File: src/rtl/div_pkg.sv
// Shared types and width helpers for the sequential restoring divider.
package div_pkg;

    localparam int DEFAULT_N = 4;

    typedef enum logic [1:0] {
        IDLE = 2'd0,
        RUN  = 2'd1,
        DONE = 2'd2
    } state_t;

    // Counter must hold 2N, the number of restoring steps per operation.
    function automatic int cnt_width(input int n);
        return $clog2(2 * n + 1);
    endfunction

endpackage

File: src/rtl/div_step.sv
// One restoring-division step: shift in the next dividend bit and conditionally subtract.
module div_step
    import div_pkg::*;
#(
    parameter int N = DEFAULT_N
) (
    input  logic [N-1:0] partial_i,
    input  logic         bit_i,
    input  logic [N-1:0] divisor_i,
    output logic [N-1:0] partial_o,
    output logic         qbit_o
);

    logic [N:0] trial;

    // The extra top bit lets the trial value exceed any N-bit divisor without overflow.
    assign trial     = {partial_i, bit_i};
    assign qbit_o    = (trial >= {1'b0, divisor_i});
    assign partial_o = N'(qbit_o ? (trial - {1'b0, divisor_i}) : trial);

endmodule

File: src/rtl/seq_restoring_divider.sv
// Sequential restoring divider: 2N-bit dividend by N-bit divisor, one quotient bit per clock.
module seq_restoring_divider
    import div_pkg::*;
#(
    parameter int N = DEFAULT_N
) (
    input  logic           clk,
    input  logic           rst_n,
    input  logic           in_valid,
    output logic           in_ready,
    input  logic [2*N-1:0] dividend,
    input  logic [N-1:0]   divisor,
    output logic           out_valid,
    input  logic           out_ready,
    output logic [2*N-1:0] quotient,
    output logic [N-1:0]   remainder,
    output logic           div_by_zero
);

    localparam int CNT_W = cnt_width(N);

    state_t           state_q, state_d;
    logic [CNT_W-1:0] cnt_q, cnt_d;
    logic [N-1:0]     p_q, p_d;
    logic [2*N-1:0]   shreg_q, shreg_d;
    logic [N-1:0]     divisor_q, divisor_d;
    logic [2*N-1:0]   quotient_q, quotient_d;
    logic [N-1:0]     remainder_q, remainder_d;
    logic             dbz_q, dbz_d;

    logic [N-1:0]     step_p;
    logic             step_qbit;

    div_step #(.N(N)) u_step (
        .partial_i (p_q),
        .bit_i     (shreg_q[2*N-1]),
        .divisor_i (divisor_q),
        .partial_o (step_p),
        .qbit_o    (step_qbit)
    );

    always_comb begin
        state_d     = state_q;
        cnt_d       = cnt_q;
        p_d         = p_q;
        shreg_d     = shreg_q;
        divisor_d   = divisor_q;
        quotient_d  = quotient_q;
        remainder_d = remainder_q;
        dbz_d       = dbz_q;

        case (state_q)
            IDLE: begin
                if (in_valid) begin
                    shreg_d   = dividend;
                    divisor_d = divisor;
                    p_d       = '0;
                    cnt_d     = CNT_W'(2 * N);
                    if (divisor == '0) begin
                        quotient_d  = '1;
                        remainder_d = dividend[N-1:0];
                        dbz_d       = 1'b1;
                        state_d     = DONE;
                    end else begin
                        dbz_d   = 1'b0;
                        state_d = RUN;
                    end
                end
            end
            RUN: begin
                p_d     = step_p;
                shreg_d = {shreg_q[2*N-2:0], step_qbit};
                cnt_d   = cnt_q - 1'b1;
                // Publish results only on the final step so outputs stay stable mid-run.
                if (cnt_q == CNT_W'(1)) begin
                    quotient_d  = {shreg_q[2*N-2:0], step_qbit};
                    remainder_d = step_p;
                    state_d     = DONE;
                end
            end
            DONE: begin
                if (out_ready) begin
                    state_d = IDLE;
                end
            end
            default: state_d = IDLE;
        endcase
    end

    always_ff @(posedge clk or negedge rst_n) begin
        if (!rst_n) begin
            state_q     <= IDLE;
            cnt_q       <= '0;
            p_q         <= '0;
            shreg_q     <= '0;
            divisor_q   <= '0;
            quotient_q  <= '0;
            remainder_q <= '0;
            dbz_q       <= 1'b0;
        end else begin
            state_q     <= state_d;
            cnt_q       <= cnt_d;
            p_q         <= p_d;
            shreg_q     <= shreg_d;
            divisor_q   <= divisor_d;
            quotient_q  <= quotient_d;
            remainder_q <= remainder_d;
            dbz_q       <= dbz_d;
        end
    end

    assign in_ready    = (state_q == IDLE);
    assign out_valid   = (state_q == DONE);
    assign quotient    = quotient_q;
    assign remainder   = remainder_q;
    assign div_by_zero = dbz_q;

endmodule
File: config.mk
export PLATFORM = ihp-sg13g2
export DESIGN_NAME = seq_restoring_divider
export DESIGN_NICKNAME = d
export VERILOG_FILES = /design/src/rtl/div_pkg.sv /design/src/rtl/div_step.sv /design/src/rtl/seq_restoring_divider.sv
export SDC_FILE = /design/constraint.sdc
export NUM_CORES = 1
export LEC_CHECK = 0
export BUFFER_PORTS_ARGS = -buffer_cell sg13g2_buf_2
export CORE_MARGIN = 35
export CORE_UTILIZATION = 57
export CTS_CLUSTER_SIZE = 7
export DETAILED_ROUTE_END_ITERATION = 16
export GPL_TIMING_DRIVEN = 1
export PLACE_DENSITY = 0.91
export SYNTH_ARGS = -nofsm -noshare
export SYNTH_HDL_FRONTEND = slang
export SYNTH_SLANG_ARGS = --single-unit
File: constraint.sdc
create_clock -name clk -period 1.5 [get_ports clk]
set_clock_uncertainty 0.1 [all_clocks]
set_input_delay 0.3 -clock clk [delete_from_list [all_inputs] [get_ports clk]]
set_output_delay 0.3 -clock clk [all_outputs]
set_load 0.005 [all_outputs]
Word level (Yosys, flattened, before mapping)

Cells that the tools add are included.

Register bits after elaboration: 35
Output and inout bits: 15
Input bits: 16
Logic and storage cells: 46

Add/sub/neg operators: 2
$lt $le $gt $ge: 1
Equality and inequality tests: 7
Mux-type cells: 21
Reduce and logical (&&, ||, !) cells: 7

Operator list:

| kind                  | count |
|---|---|
| $mux W8               | 4 |
| $pmux W8 S2           | 2 |
| $mux W4               | 6 |
| $pmux W4 S2           | 3 |
| $mux W2               | 4 |
| $pmux W2 S3           | 1 |
| $ge A5 B4 Y1          | 1 |
| $eq A4 B1 Y1 const B  | 1 |
| $logic_not A4 Y1      | 1 |
| $ne A2 B1 Y1 const B  | 2 |
| $ne A2 B2 Y1 const B  | 2 |
| $reduce_and A2 Y1     | 2 |
| $reduce_and A4 Y1     | 1 |
| $sub A4 B1 Y4 const B | 1 |
| $sub A4 B4 Y4         | 1 |
| $reduce_and A3 Y1     | 1 |
| $eq A2 B1 Y1 const B  | 1 |
| $eq A2 B2 Y1 const B  | 1 |
| $logic_not A2 Y1      | 1 |
| $reduce_bool A2 Y1    | 1 |
| $mux W1               | 1 |

Longest topological paths before layout

Gate-level depths: netlist (run 1).

Depth in word-level cells: 4
Depth in mapped cells: 8

By module

A second synthesis (run 1) with hierarchy kept.

Cells, all modules: 175
Area, all modules: 3236.5 µm²

By module, submodules not included:

| module                | cells an instance | area an instance (µm²) | instances |
|---|---|---|---|
| seq_restoring_divider | 139               | 2873.7                 | 1 |
| div_step              | 36                | 362.8                  | 1 |

Worst setup path after synthesis (run 1)

OpenSTA, ideal clock, no wires.

Path type: input-to-reg
Start point: in divisor[2]
End point: reg quotient_q[0] (netlist: quotient[0])
Data arrival time: 0.996 ns
Data required time: 1.283 ns
Cell stages on the path: 6
Path slack: 0.288 ns
Path through: nor4_2 nand3_1 and2_1 buf_2 a21oi_1 a21o_1

Cells in the longest elaborated chain, start to end: 3

Ends and longest elaborated chain:

| item                               | line                         | RTL |
|---|---|---|
| start, declared                    | seq_restoring_divider.sv:12  | `input logic [N-1:0] divisor,` |
| $logic_not A4 Y1                   | seq_restoring_divider.sv:59  | `if (divisor == '0) begin` |
| $ne A2 B1 Y1 (no source line)      | --                           |  |
| $reduce_and A4 Y1 (no source line) | --                           |  |
| end signal, assigned               | seq_restoring_divider.sv:106 | `quotient_q <= quotient_d;` |
| end, declared                      | seq_restoring_divider.sv:27  | `logic [2*N-1:0] quotient_q, quotient_d;` |

No other way between the ends.
A chain may end at the register's enable or synchronous reset.

Final worst setup path (run 1)

Start point: reg state_q[0]
End point: reg quotient_q[0] (netlist: quotient[0])

Cells in the longest elaborated chain, start to end: 3

Ends and longest elaborated chain:

| item                                                        | line                         | RTL |
|---|---|---|
| start, declared                                             | seq_restoring_divider.sv:22  | `state_t state_q, state_d;` |
| start signal, assigned                                      | seq_restoring_divider.sv:101 | `state_q <= state_d;` |
| $eq A2 B1 Y1 or $logic_not A2 Y1 (tied branches)            | seq_restoring_divider.sv:52  | `case (state_q)` |
| $ne A2 B2 Y1 (no source line), or another cell as far along | --                           |  |
| $reduce_and A4 Y1 (no source line)                          | --                           |  |

Parallel ways exist; a longest one is shown, timed or not.

==> results.md, run 1 <==
- Outcome: finished, final reports clean
- Flop and latch count out of synthesis: 35
- CP Launch Type: flop
- Core ar.: 5620 um2
- Critical path arrival: 1.30 ns
- Proportion of layout cells with a drive suffix above 1: 0.187
- # Taps: 0
- Worst-path clk slew: 0.04 ns
- Tcrit/Tclk final: 0.867
- Placer Congestion: 0.500
- Vias: 1,728
- Antenna Violating Nets Remaining: 0
- Clock sink count: 35
- Power Density: 998 nW/um2
- Placed Cells: 259
- Dpl hpwl: 5550 um
- Chip width: 148 um
- Gr busiest metal: Metal2
- CTS tree: built
- Post-CTS Hold Buffers: 0
- Metal3 capacity usage during global routing: 0.0679
- Metal4 GRT Util: 0.00446
- Fin nets: 286
- Remaining global-route overflow: 0
- Number of global-route vias before repair: 1,704
- Place WS: 0.0362 ns
- Leakage power: 125 nW
- Final wirelength: 7010 um
- Worst vdd ir: 9210 uV
- Slew margin rel.: 0.840
- Initial drt markers: 148
- Fin. max-slew vios: 0
- Largest net degree at the start of global routing: 9
- Min-delay worst type: in2reg
- Worst slew pin tran: 0.402 ns
- Area Overhead vs Synth: 15.3%
- Buf+Inv Stages, Crit Path: 1
- Max-cap violations: 0
- Post-Layout Cell Count: 273
- CP Max Fanout: 7
- Most common flop cell mapped by yosys: dfrbpq_1
- CTS buffer count: 9
- Die area: 22,000 um2
- H-Tree Depth: 3
- Synthesis Warnings: 1
- Cell variety after synth: 33
- Initial antenna violation count: 0
- Cells after Synth: 217
- FF/Latch Area: 1710 um2
- TNS Setup: 0 ns
- Initial DRT Pass Iterations: 4
- DR DRC count: 0
- Syn avg cell area: 16.1 um2
- F_max: 769 MHz
- Critical path endpoint category: flop
- RSZ-0062 raised after global routing: false
- Final-layout fill cell count: 251
- Ports: 31
- Crit Path Class: reg2reg
- Req. time, crit path: 1.50 ns
- Mapped Area: 3500 um2
- Slowest-stage cell, CP: dfrbpq_1
- Critical path's top delay family: simple AND/OR/NAND/NOR gates
- Tmin final: 1.30 ns
- Longest Clk Path Bufs: 2
- Diode count: 0
- Crit path cell chain: nor2b_2, nand4_1, and2_1, buf_2, a21oi_1, a21o_1
- Register area share after synthesis: 0.490
- Max-fanout violation count: 0
- Port Buffer Count: 30
- Gates resized, CTS repair: 0
- Most common library cell in the layout ignoring fill and taps: dfrbpq_1
- # setup viols final: 0
- Row count: 19
- Post-Syn Nets: 233
- Delay of the slowest critical-path stage: 0.23 ns
- Initial Util: 0.623
- Clock insertion delay at the later pin of the skew report: 0.22 ns
- DR vias/cell: 6.33
- Final WS setup: 0.199 ns
- Metal2 Use GR: 0.105
- Post-CTS Setup Inserts: 0
- First-pass GRT wire length: 10,700 um
- Mean routed wirelength per cell: 25.7 um
- Fin. Hold Viols: 0
- Footprint of the multi-input gates: 1580 um2
- All-Layer GR Usage: 0.0431
- Commonest cells after routing, fill and taps aside: dfrbpq_1, buf_2, inv_1
- Chip height: 148 um
- Root Driver: buf_4
[per-layer routing]
layer,share of wire,wire length (um)
Metal5,0,0
Metal4,0.067,468
Metal3,0.45,3130
Metal2,0.49,3400
[where the power goes]
group | internal (mW) | switching, mW
Combinational | 0.747 | 0.744
Clock | 0.229 | 0.215
Sequential | 1.85 | 0.238
[final timing paths]
path | from | to | slack, ns | cells after the start
min reg2reg | quotient[3]$_DFFE_PN0P_ | quotient[3]$_DFFE_PN0P_ | 0.19 | 2
max reg2reg | state_q[0]$_DFFE_PN0P_ | quotient[0]$_DFFE_PN0P_ | 0.20 | 6
min | divisor[0] | divisor_q[0]$_DFFE_PN0P_ | 0.19 | 2
max in group asynchronous | rst_n | cnt_q[2]$_DFFE_PN0P_ | 0.79 | 2
max | state_q[0]$_DFFE_PN0P_ | quotient[0]$_DFFE_PN0P_ | 0.20 | 6
min in group asynchronous | rst_n | shreg_q[7]$_DFFE_PN0P_ | 0.22 | 1
[cell usage after synthesis (2+ instances only)]
master,n,area (um2)
inv_1,21,114
mux2_1,13,236
a22oi_1,5,54.2
a21oi_1,17,154
nand4_1,11,120
nor2_1,11,79.8
nor3_1,8,72.6
xnor2_1,3,43.5
nor2b_2,2,25.4
nand2b_1,6,54.4
buf_2,4,36.3
dfrbpq_1,35,1710
and2_1,5,45.4
a21o_1,2,25.4
o21ai_1,17,154
nand2_1,20,145
nor2b_1,6,54.4
nand3_1,8,72.6
nor4_1,3,32.7
buf_1,4,29.0
a221oi_1,4,58.1
[through the flow]
stage	total power, mW	area [um2]	hold slack [ns]	utilization
after floorplan	3.10	3500	0.173	-
after global placement	3.54	3880	0.176	0.690
after detailed placement	3.59	3880	0.182	0.690
after CTS	4.04	4040	0.180	0.718
after global routing	4.27	4040	0.170	0.718
final	4.03	4040	0.191	0.718
[cells by family (layout without fill, tap and decap cells)]
group	after synthesis	in the layout	synth area share
flip-flops	35	35	0.490
AO/OA/AOI/OAI	45	45	0.127
multiplexers	14	14	0.0731
XOR/XNOR	4	4	0.0166
AND/OR/NAND/NOR	89	89	0.235
buffers and inverters	30	86	0.0581
[sequential cells by signal, indices dropped and copies added, names as in the netlist]
register / flops
shreg_q: 8
divisor_q: 4
remainder: 4
state_q: 2
cnt_q: 4
quotient: 8
p_q: 4
div_by_zero: 1
[final cells by class]
type,instances,area share
Multi-Input combinational cell,152,0.392
Inverter,21,0.0283
Clock buffer,9,0.0324
Clock inverter,5,0.00674
Timing Repair Buffer,51,0.116
Sequential cell,35,0.425
No activity file was read; power rests on OpenSTA's default activity.
==> inputs of run 2 (changes only) <==
CORE_UTILIZATION = 58   (was 57)
CTS_BUF_LIST = sg13g2_buf_8   (was not set)
GPL_TIMING_DRIVEN = 0   (was 1)
PLACE_DENSITY = 0.93   (was 0.91)
==> results.md, run 2 (synthesis results as in run 1) <==
- Footprint of the multi-input gates: 1580 um2
- Initial drt markers: 135
- Power Density: 1050 nW/um2
- Proportion of layout cells with a drive suffix above 1: 0.206
- Crit Path Class: reg2reg
- Req. time, crit path: 1.45 ns
- # setup viols final: 0
- Post-Layout Cell Count: 281
- Mean routed wirelength per cell: 27.2 um
- Vias: 1,829
- Dpl hpwl: 5840 um
- Delay of the slowest critical-path stage: 0.19 ns
- Seq pwr share: 0.478
- Combinational share of power: 0.362
- Critical path's top delay family: buffers and inverters
- Final wirelength: 7660 um
- Root Driver: buf_8
- Tmin final: 1.41 ns
- Placer Congestion: 0.488
- Crit path cell chain: buf_8, buf_2, nor2b_2, buf_1, buf_1, buf_2, mux2_1, mux2_1
- Ports: 31
- Tcrit/Tclk final: 0.942
- Antenna Violating Nets Remaining: 0
- Worst slew pin tran: 0.272 ns
- RSZ-0062 raised after global routing: false
- Row count: 19
- Critical path endpoint category: flop
- Initial DRT Pass Iterations: 4
- CTS buffer count: 9
- H-Tree Depth: 3
- Initial Util: 0.631
- Final-layout fill cell count: 228
- Final hold slack: 0.184 ns
- FF/Latch Area: 1710 um2
- Worst vdd ir: 10,700 uV
- Internal Power: 3.08 mW
- Number of global-route vias before repair: 1,735
- Diode count: 0
- F_max: 708 MHz
- Most common library cell in the layout ignoring fill and taps: buf_2
- Longest Clk Path Bufs: 2
- Max-fanout violation count: 0
- Largest net degree at the start of global routing: 9
- Area Overhead vs Synth: 19.3%
- Slew margin rel.: 0.892
- All-Layer GR Usage: 0.0463
- Core ar.: 5550 um2
- # Taps: 0
- CTS tree: built
- Placed Cells: 260
- Commonest cells after routing, fill and taps aside: buf_2, dfrbpq_1, inv_1
- CP Max Fanout: 8
- CP Launch Type: flop
- Fin nets: 294
- Fin. max-slew vios: 0
- Fin. Hold Viols: 0
- Outcome: finished, final reports clean
- Leakage power: 118 nW
- First-pass GRT wire length: 11,400 um
- Min-delay worst type: reg2reg
- Clock Power Share: 0.160
- Remaining global-route overflow: 0
- Critical path arrival: 1.36 ns
- Net Sw Frac: 0.297
- Chip width: 148 um
- Port Buffer Count: 30
- Clock insertion delay at the later pin of the skew report: 0.17 ns
- Slowest-stage cell, CP: dfrbpq_1
- Chip height: 148 um
- Max-cap violations: 0
- DR DRC count: 0
- Worst-path clk slew: 0.03 ns
- Buf+Inv Stages, Crit Path: 5
- Die area: 21,800 um2
- Clock sink count: 35
- DR vias/cell: 6.51
- Initial antenna violation count: 0
- Net Sw Power: 1.30 mW
## run 2: cell type report
type,count,area share
plain buffers,9,0.0213
clock buffers,9,0.0508
clock inverters,5,0.00652
inverters,21,0.0274
multi-input cells,152,0.379
flip-flops and latches,35,0.411
repair buffers,50,0.104
## run 2: power by group through the flow
stage	Sequential (mW)	Combinational, mW	Clock, mW
after floorplan	2.04	1.06	0
after global placement	2.08	1.40	0
after detailed placement	2.10	1.50	0
after CTS	2.10	1.54	0.708
after global routing	2.13	1.74	0.738
final	2.10	1.59	0.702
## run 2: what timing repair did
| item | CTS | global route |
|---|---|---|
| gates cloned | 0 | 0 |
| setup endpoints to repair | 9 | 18 |
| hold buffers | 0 | 0 |
| setup buffers | 2 | 5 |
| pin swaps | 1 | 1 |
| gates resized for setup | 2 | 4 |
## run 2: stage by stage
step	utilization	setup WS (ns)	power [mW]	cell area, um2	TNS [ns]
after CTS	0.743	0.0378	4.34	4120	0
after global placement	0.680	-0.0401	3.48	3770	-0.0691
final	0.752	0.0873	4.39	4170	0
after detailed placement	0.697	-0.205	3.61	3870	-1.74
after global routing	0.752	0.0116	4.62	4170	0
after floorplan	-	0.288	3.10	3500	0
## run 2: worst paths after layout
| path | startpoint | endpoint | slack (ns) | cells past startpoint |
|---|---|---|---|---|
| setup / recovery | state_q[0]$_DFFE_PN0P_ | shreg_q[4]$_DFFE_PN0P_ | 0.09 | 8 |
| hold / removal | quotient[4]$_DFFE_PN0P_ | quotient[4]$_DFFE_PN0P_ | 0.18 | 2 |
| setup reg to reg | state_q[0]$_DFFE_PN0P_ | shreg_q[4]$_DFFE_PN0P_ | 0.09 | 8 |
| hold reg to reg | quotient[4]$_DFFE_PN0P_ | quotient[4]$_DFFE_PN0P_ | 0.18 | 2 |
| max in group asynchronous | rst_n | quotient[1]$_DFFE_PN0P_ | 0.30 | 4 |
| min in group asynchronous | rst_n | shreg_q[6]$_DFFE_PN0P_ | 0.44 | 2 |
## run 2: worst min-delay path, stage by stage, from the launching register on
cell      delay [ns]
dfrbpq_1        0.17
inv_1           0.03
a21oi_1         0.05
## run 2: per-layer routing
layer | track usage | routed length (um) | up-vias
Metal3 | 0.0763 | 3330 | 101
Metal5 | 0 | 12 | -
Metal4 | 0.000608 | 569 | 2
Metal1 | - | - | 915
Metal2 | 0.112 | 3740 | 811
==> inputs of run 3 (changes only) <==
CORE_UTILIZATION = 63   (was 58)
PLACE_DENSITY = 0.95   (was 0.93)
clock period = 1.7 ns   (was 1.5 ns; I/O delays follow)
==> results.md, run 3 (synthesis results as in run 1) <==
- Initial DRT Pass Iterations: 4
- Area Overhead vs Synth: 17.4%
- CTS tree: built
- Net Sw Frac: 0.292
- Combinational share of power: 0.349
- Number of global-route vias before repair: 1,755
- Chip height: 145 um
- Remaining global-route overflow: 0
- Net Sw Power: 1.11 mW
- Worst slew pin tran: 0.408 ns
- Antenna Violating Nets Remaining: 0
- # setup viols final: 0
- CP Max Fanout: 8
- Total power: 3.79 mW
- Proportion of layout cells with a drive suffix above 1: 0.190
- Leakage power: 88.3 nW
- Fin. max-slew vios: 0
- Req. time, crit path: 1.64 ns
- # Taps: 0
- Internal Power: 2.69 mW
- Power Density: 923 nW/um2
- Outcome: finished, final reports clean
- Port Buffer Count: 30
- Initial Util: 0.691
- Root Driver: buf_8
- Min-delay worst type: reg2reg
- Commonest cells after routing, fill and taps aside: buf_2, dfrbpq_1, inv_1
- CP Launch Type: flop
- Ports: 31
- Die area: 20,900 um2
- Worst-path clk slew: 0.03 ns
- DR DRC count: 0
- Initial antenna violation count: 0
- Final-layout fill cell count: 199
- Longest Clk Path Bufs: 2
- Final instance area: 4110 um2
- Fin nets: 287
- All-Layer GR Usage: 0.0479
- Chip width: 145 um
- Placer Congestion: 0.498
- Initial drt markers: 112
- Final wirelength: 7270 um
- Clock sink count: 35
- Mean routed wirelength per cell: 26.5 um
- Core ar.: 5060 um2
- First-pass GRT wire length: 11,400 um
- CTS buffer count: 9
- Crit Path Class: reg2reg
- Area after DPL: 3870 um2
- Critical path endpoint category: flop
- Tmin final: 1.59 ns
- Max-cap violations: 0
- Row count: 18
- H-Tree Depth: 3
- Tcrit/Tclk final: 0.934
- Dpl hpwl: 5680 um
- Diode count: 0
- Fin. Hold Viols: 0
- DR vias/cell: 6.35
- Vias: 1,740
- Clock Power Share: 0.165
- F_max: 630 MHz
- Max-fanout violation count: 0
- RSZ-0062 raised after global routing: false
- Critical path arrival: 1.53 ns
- Worst vdd ir: 6330 uV
- Clock insertion delay at the later pin of the skew report: 0.17 ns
- Seq pwr share: 0.486
- Slew margin rel.: 0.837
- Largest net degree at the start of global routing: 9
==> run 3: final cells by class <==
type	instances	area, um2	share of cell area
Buffer	9	88.9	0.0216
Clock buffer	9	212	0.0517
Clock inverter	5	27.2	0.00663
Inverter	21	114	0.0278
Multi-Input combinational cell	152	1580	0.385
Sequential cell	35	1710	0.417
Timing Repair Buffer	43	368	0.0897
==> run 3: metal layers <==
metal   wire, um  track usage
Metal5        35            0
Metal3      3140       0.0737
Metal2      3650        0.123
Metal4       437            0
==> run 3: metrics by stage <==
stage / util / hold slack [ns] / worst slack [ns] / TNS [ns] / instances
after CTS: 0.811 / 0.190 / 0.116 / 0 / 274
after global placement: 0.745 / 0.176 / 0.124 / 0 / 247
after floorplan: - / 0.173 / 0.448 / 0 / 217
after global routing: 0.811 / 0.207 / 0.00635 / 0 / 274
final: 0.811 / 0.186 / 0.112 / 0 / 274
after detailed placement: 0.764 / 0.182 / -0.0354 / -0.160 / 260
==> run 3: final timing paths <==
| path | startpoint | to | slack, ns | cells past startpoint |
|---|---|---|---|---|
| hold / removal | quotient[7]$_DFFE_PN0P_ | quotient[7]$_DFFE_PN0P_ | 0.19 | 2 |
| setup reg to reg | state_q[0]$_DFFE_PN0P_ | quotient[6]$_DFFE_PN0P_ | 0.11 | 9 |
| min in group asynchronous | rst_n | remainder[0]$_DFFE_PN0P_ | 0.26 | 1 |
| hold reg to reg | quotient[7]$_DFFE_PN0P_ | quotient[7]$_DFFE_PN0P_ | 0.19 | 2 |
| setup / recovery | state_q[0]$_DFFE_PN0P_ | quotient[6]$_DFFE_PN0P_ | 0.11 | 9 |
| max in group asynchronous | rst_n | shreg_q[6]$_DFFE_PN0P_ | 0.67 | 3 |
==> run 3: critical path, cell delays in order, from the launching register on <==
cell      delay (ns)
dfrbpq_1        0.18
buf_8           0.07
buf_1           0.13
nor2_2          0.15
nand3_1         0.26
and2_1          0.15
buf_2           0.09
buf_1           0.14
nor3_1          0.13
a21oi_1         0.05
==> run 3: power by group through the flow <==
stage | combinational (mW) | clock [mW] | sequential (mW)
global placement | 1.23 | 0 | 1.83
floorplan | 0.936 | 0 | 1.80
finish | 1.32 | 0.624 | 1.84
global route | 1.47 | 0.670 | 1.88
detailed placement | 1.31 | 0 | 1.85
CTS | 1.33 | 0.635 | 1.84
==> run 3: timing repair <==
item                                    in CTS  in global routing
setup buffers                                0                  0
resized for setup                            0                  1
hold endpoints to repair                     0                  0
hold buffers                                 0                  0
endpoints found under the setup margin       0                  2
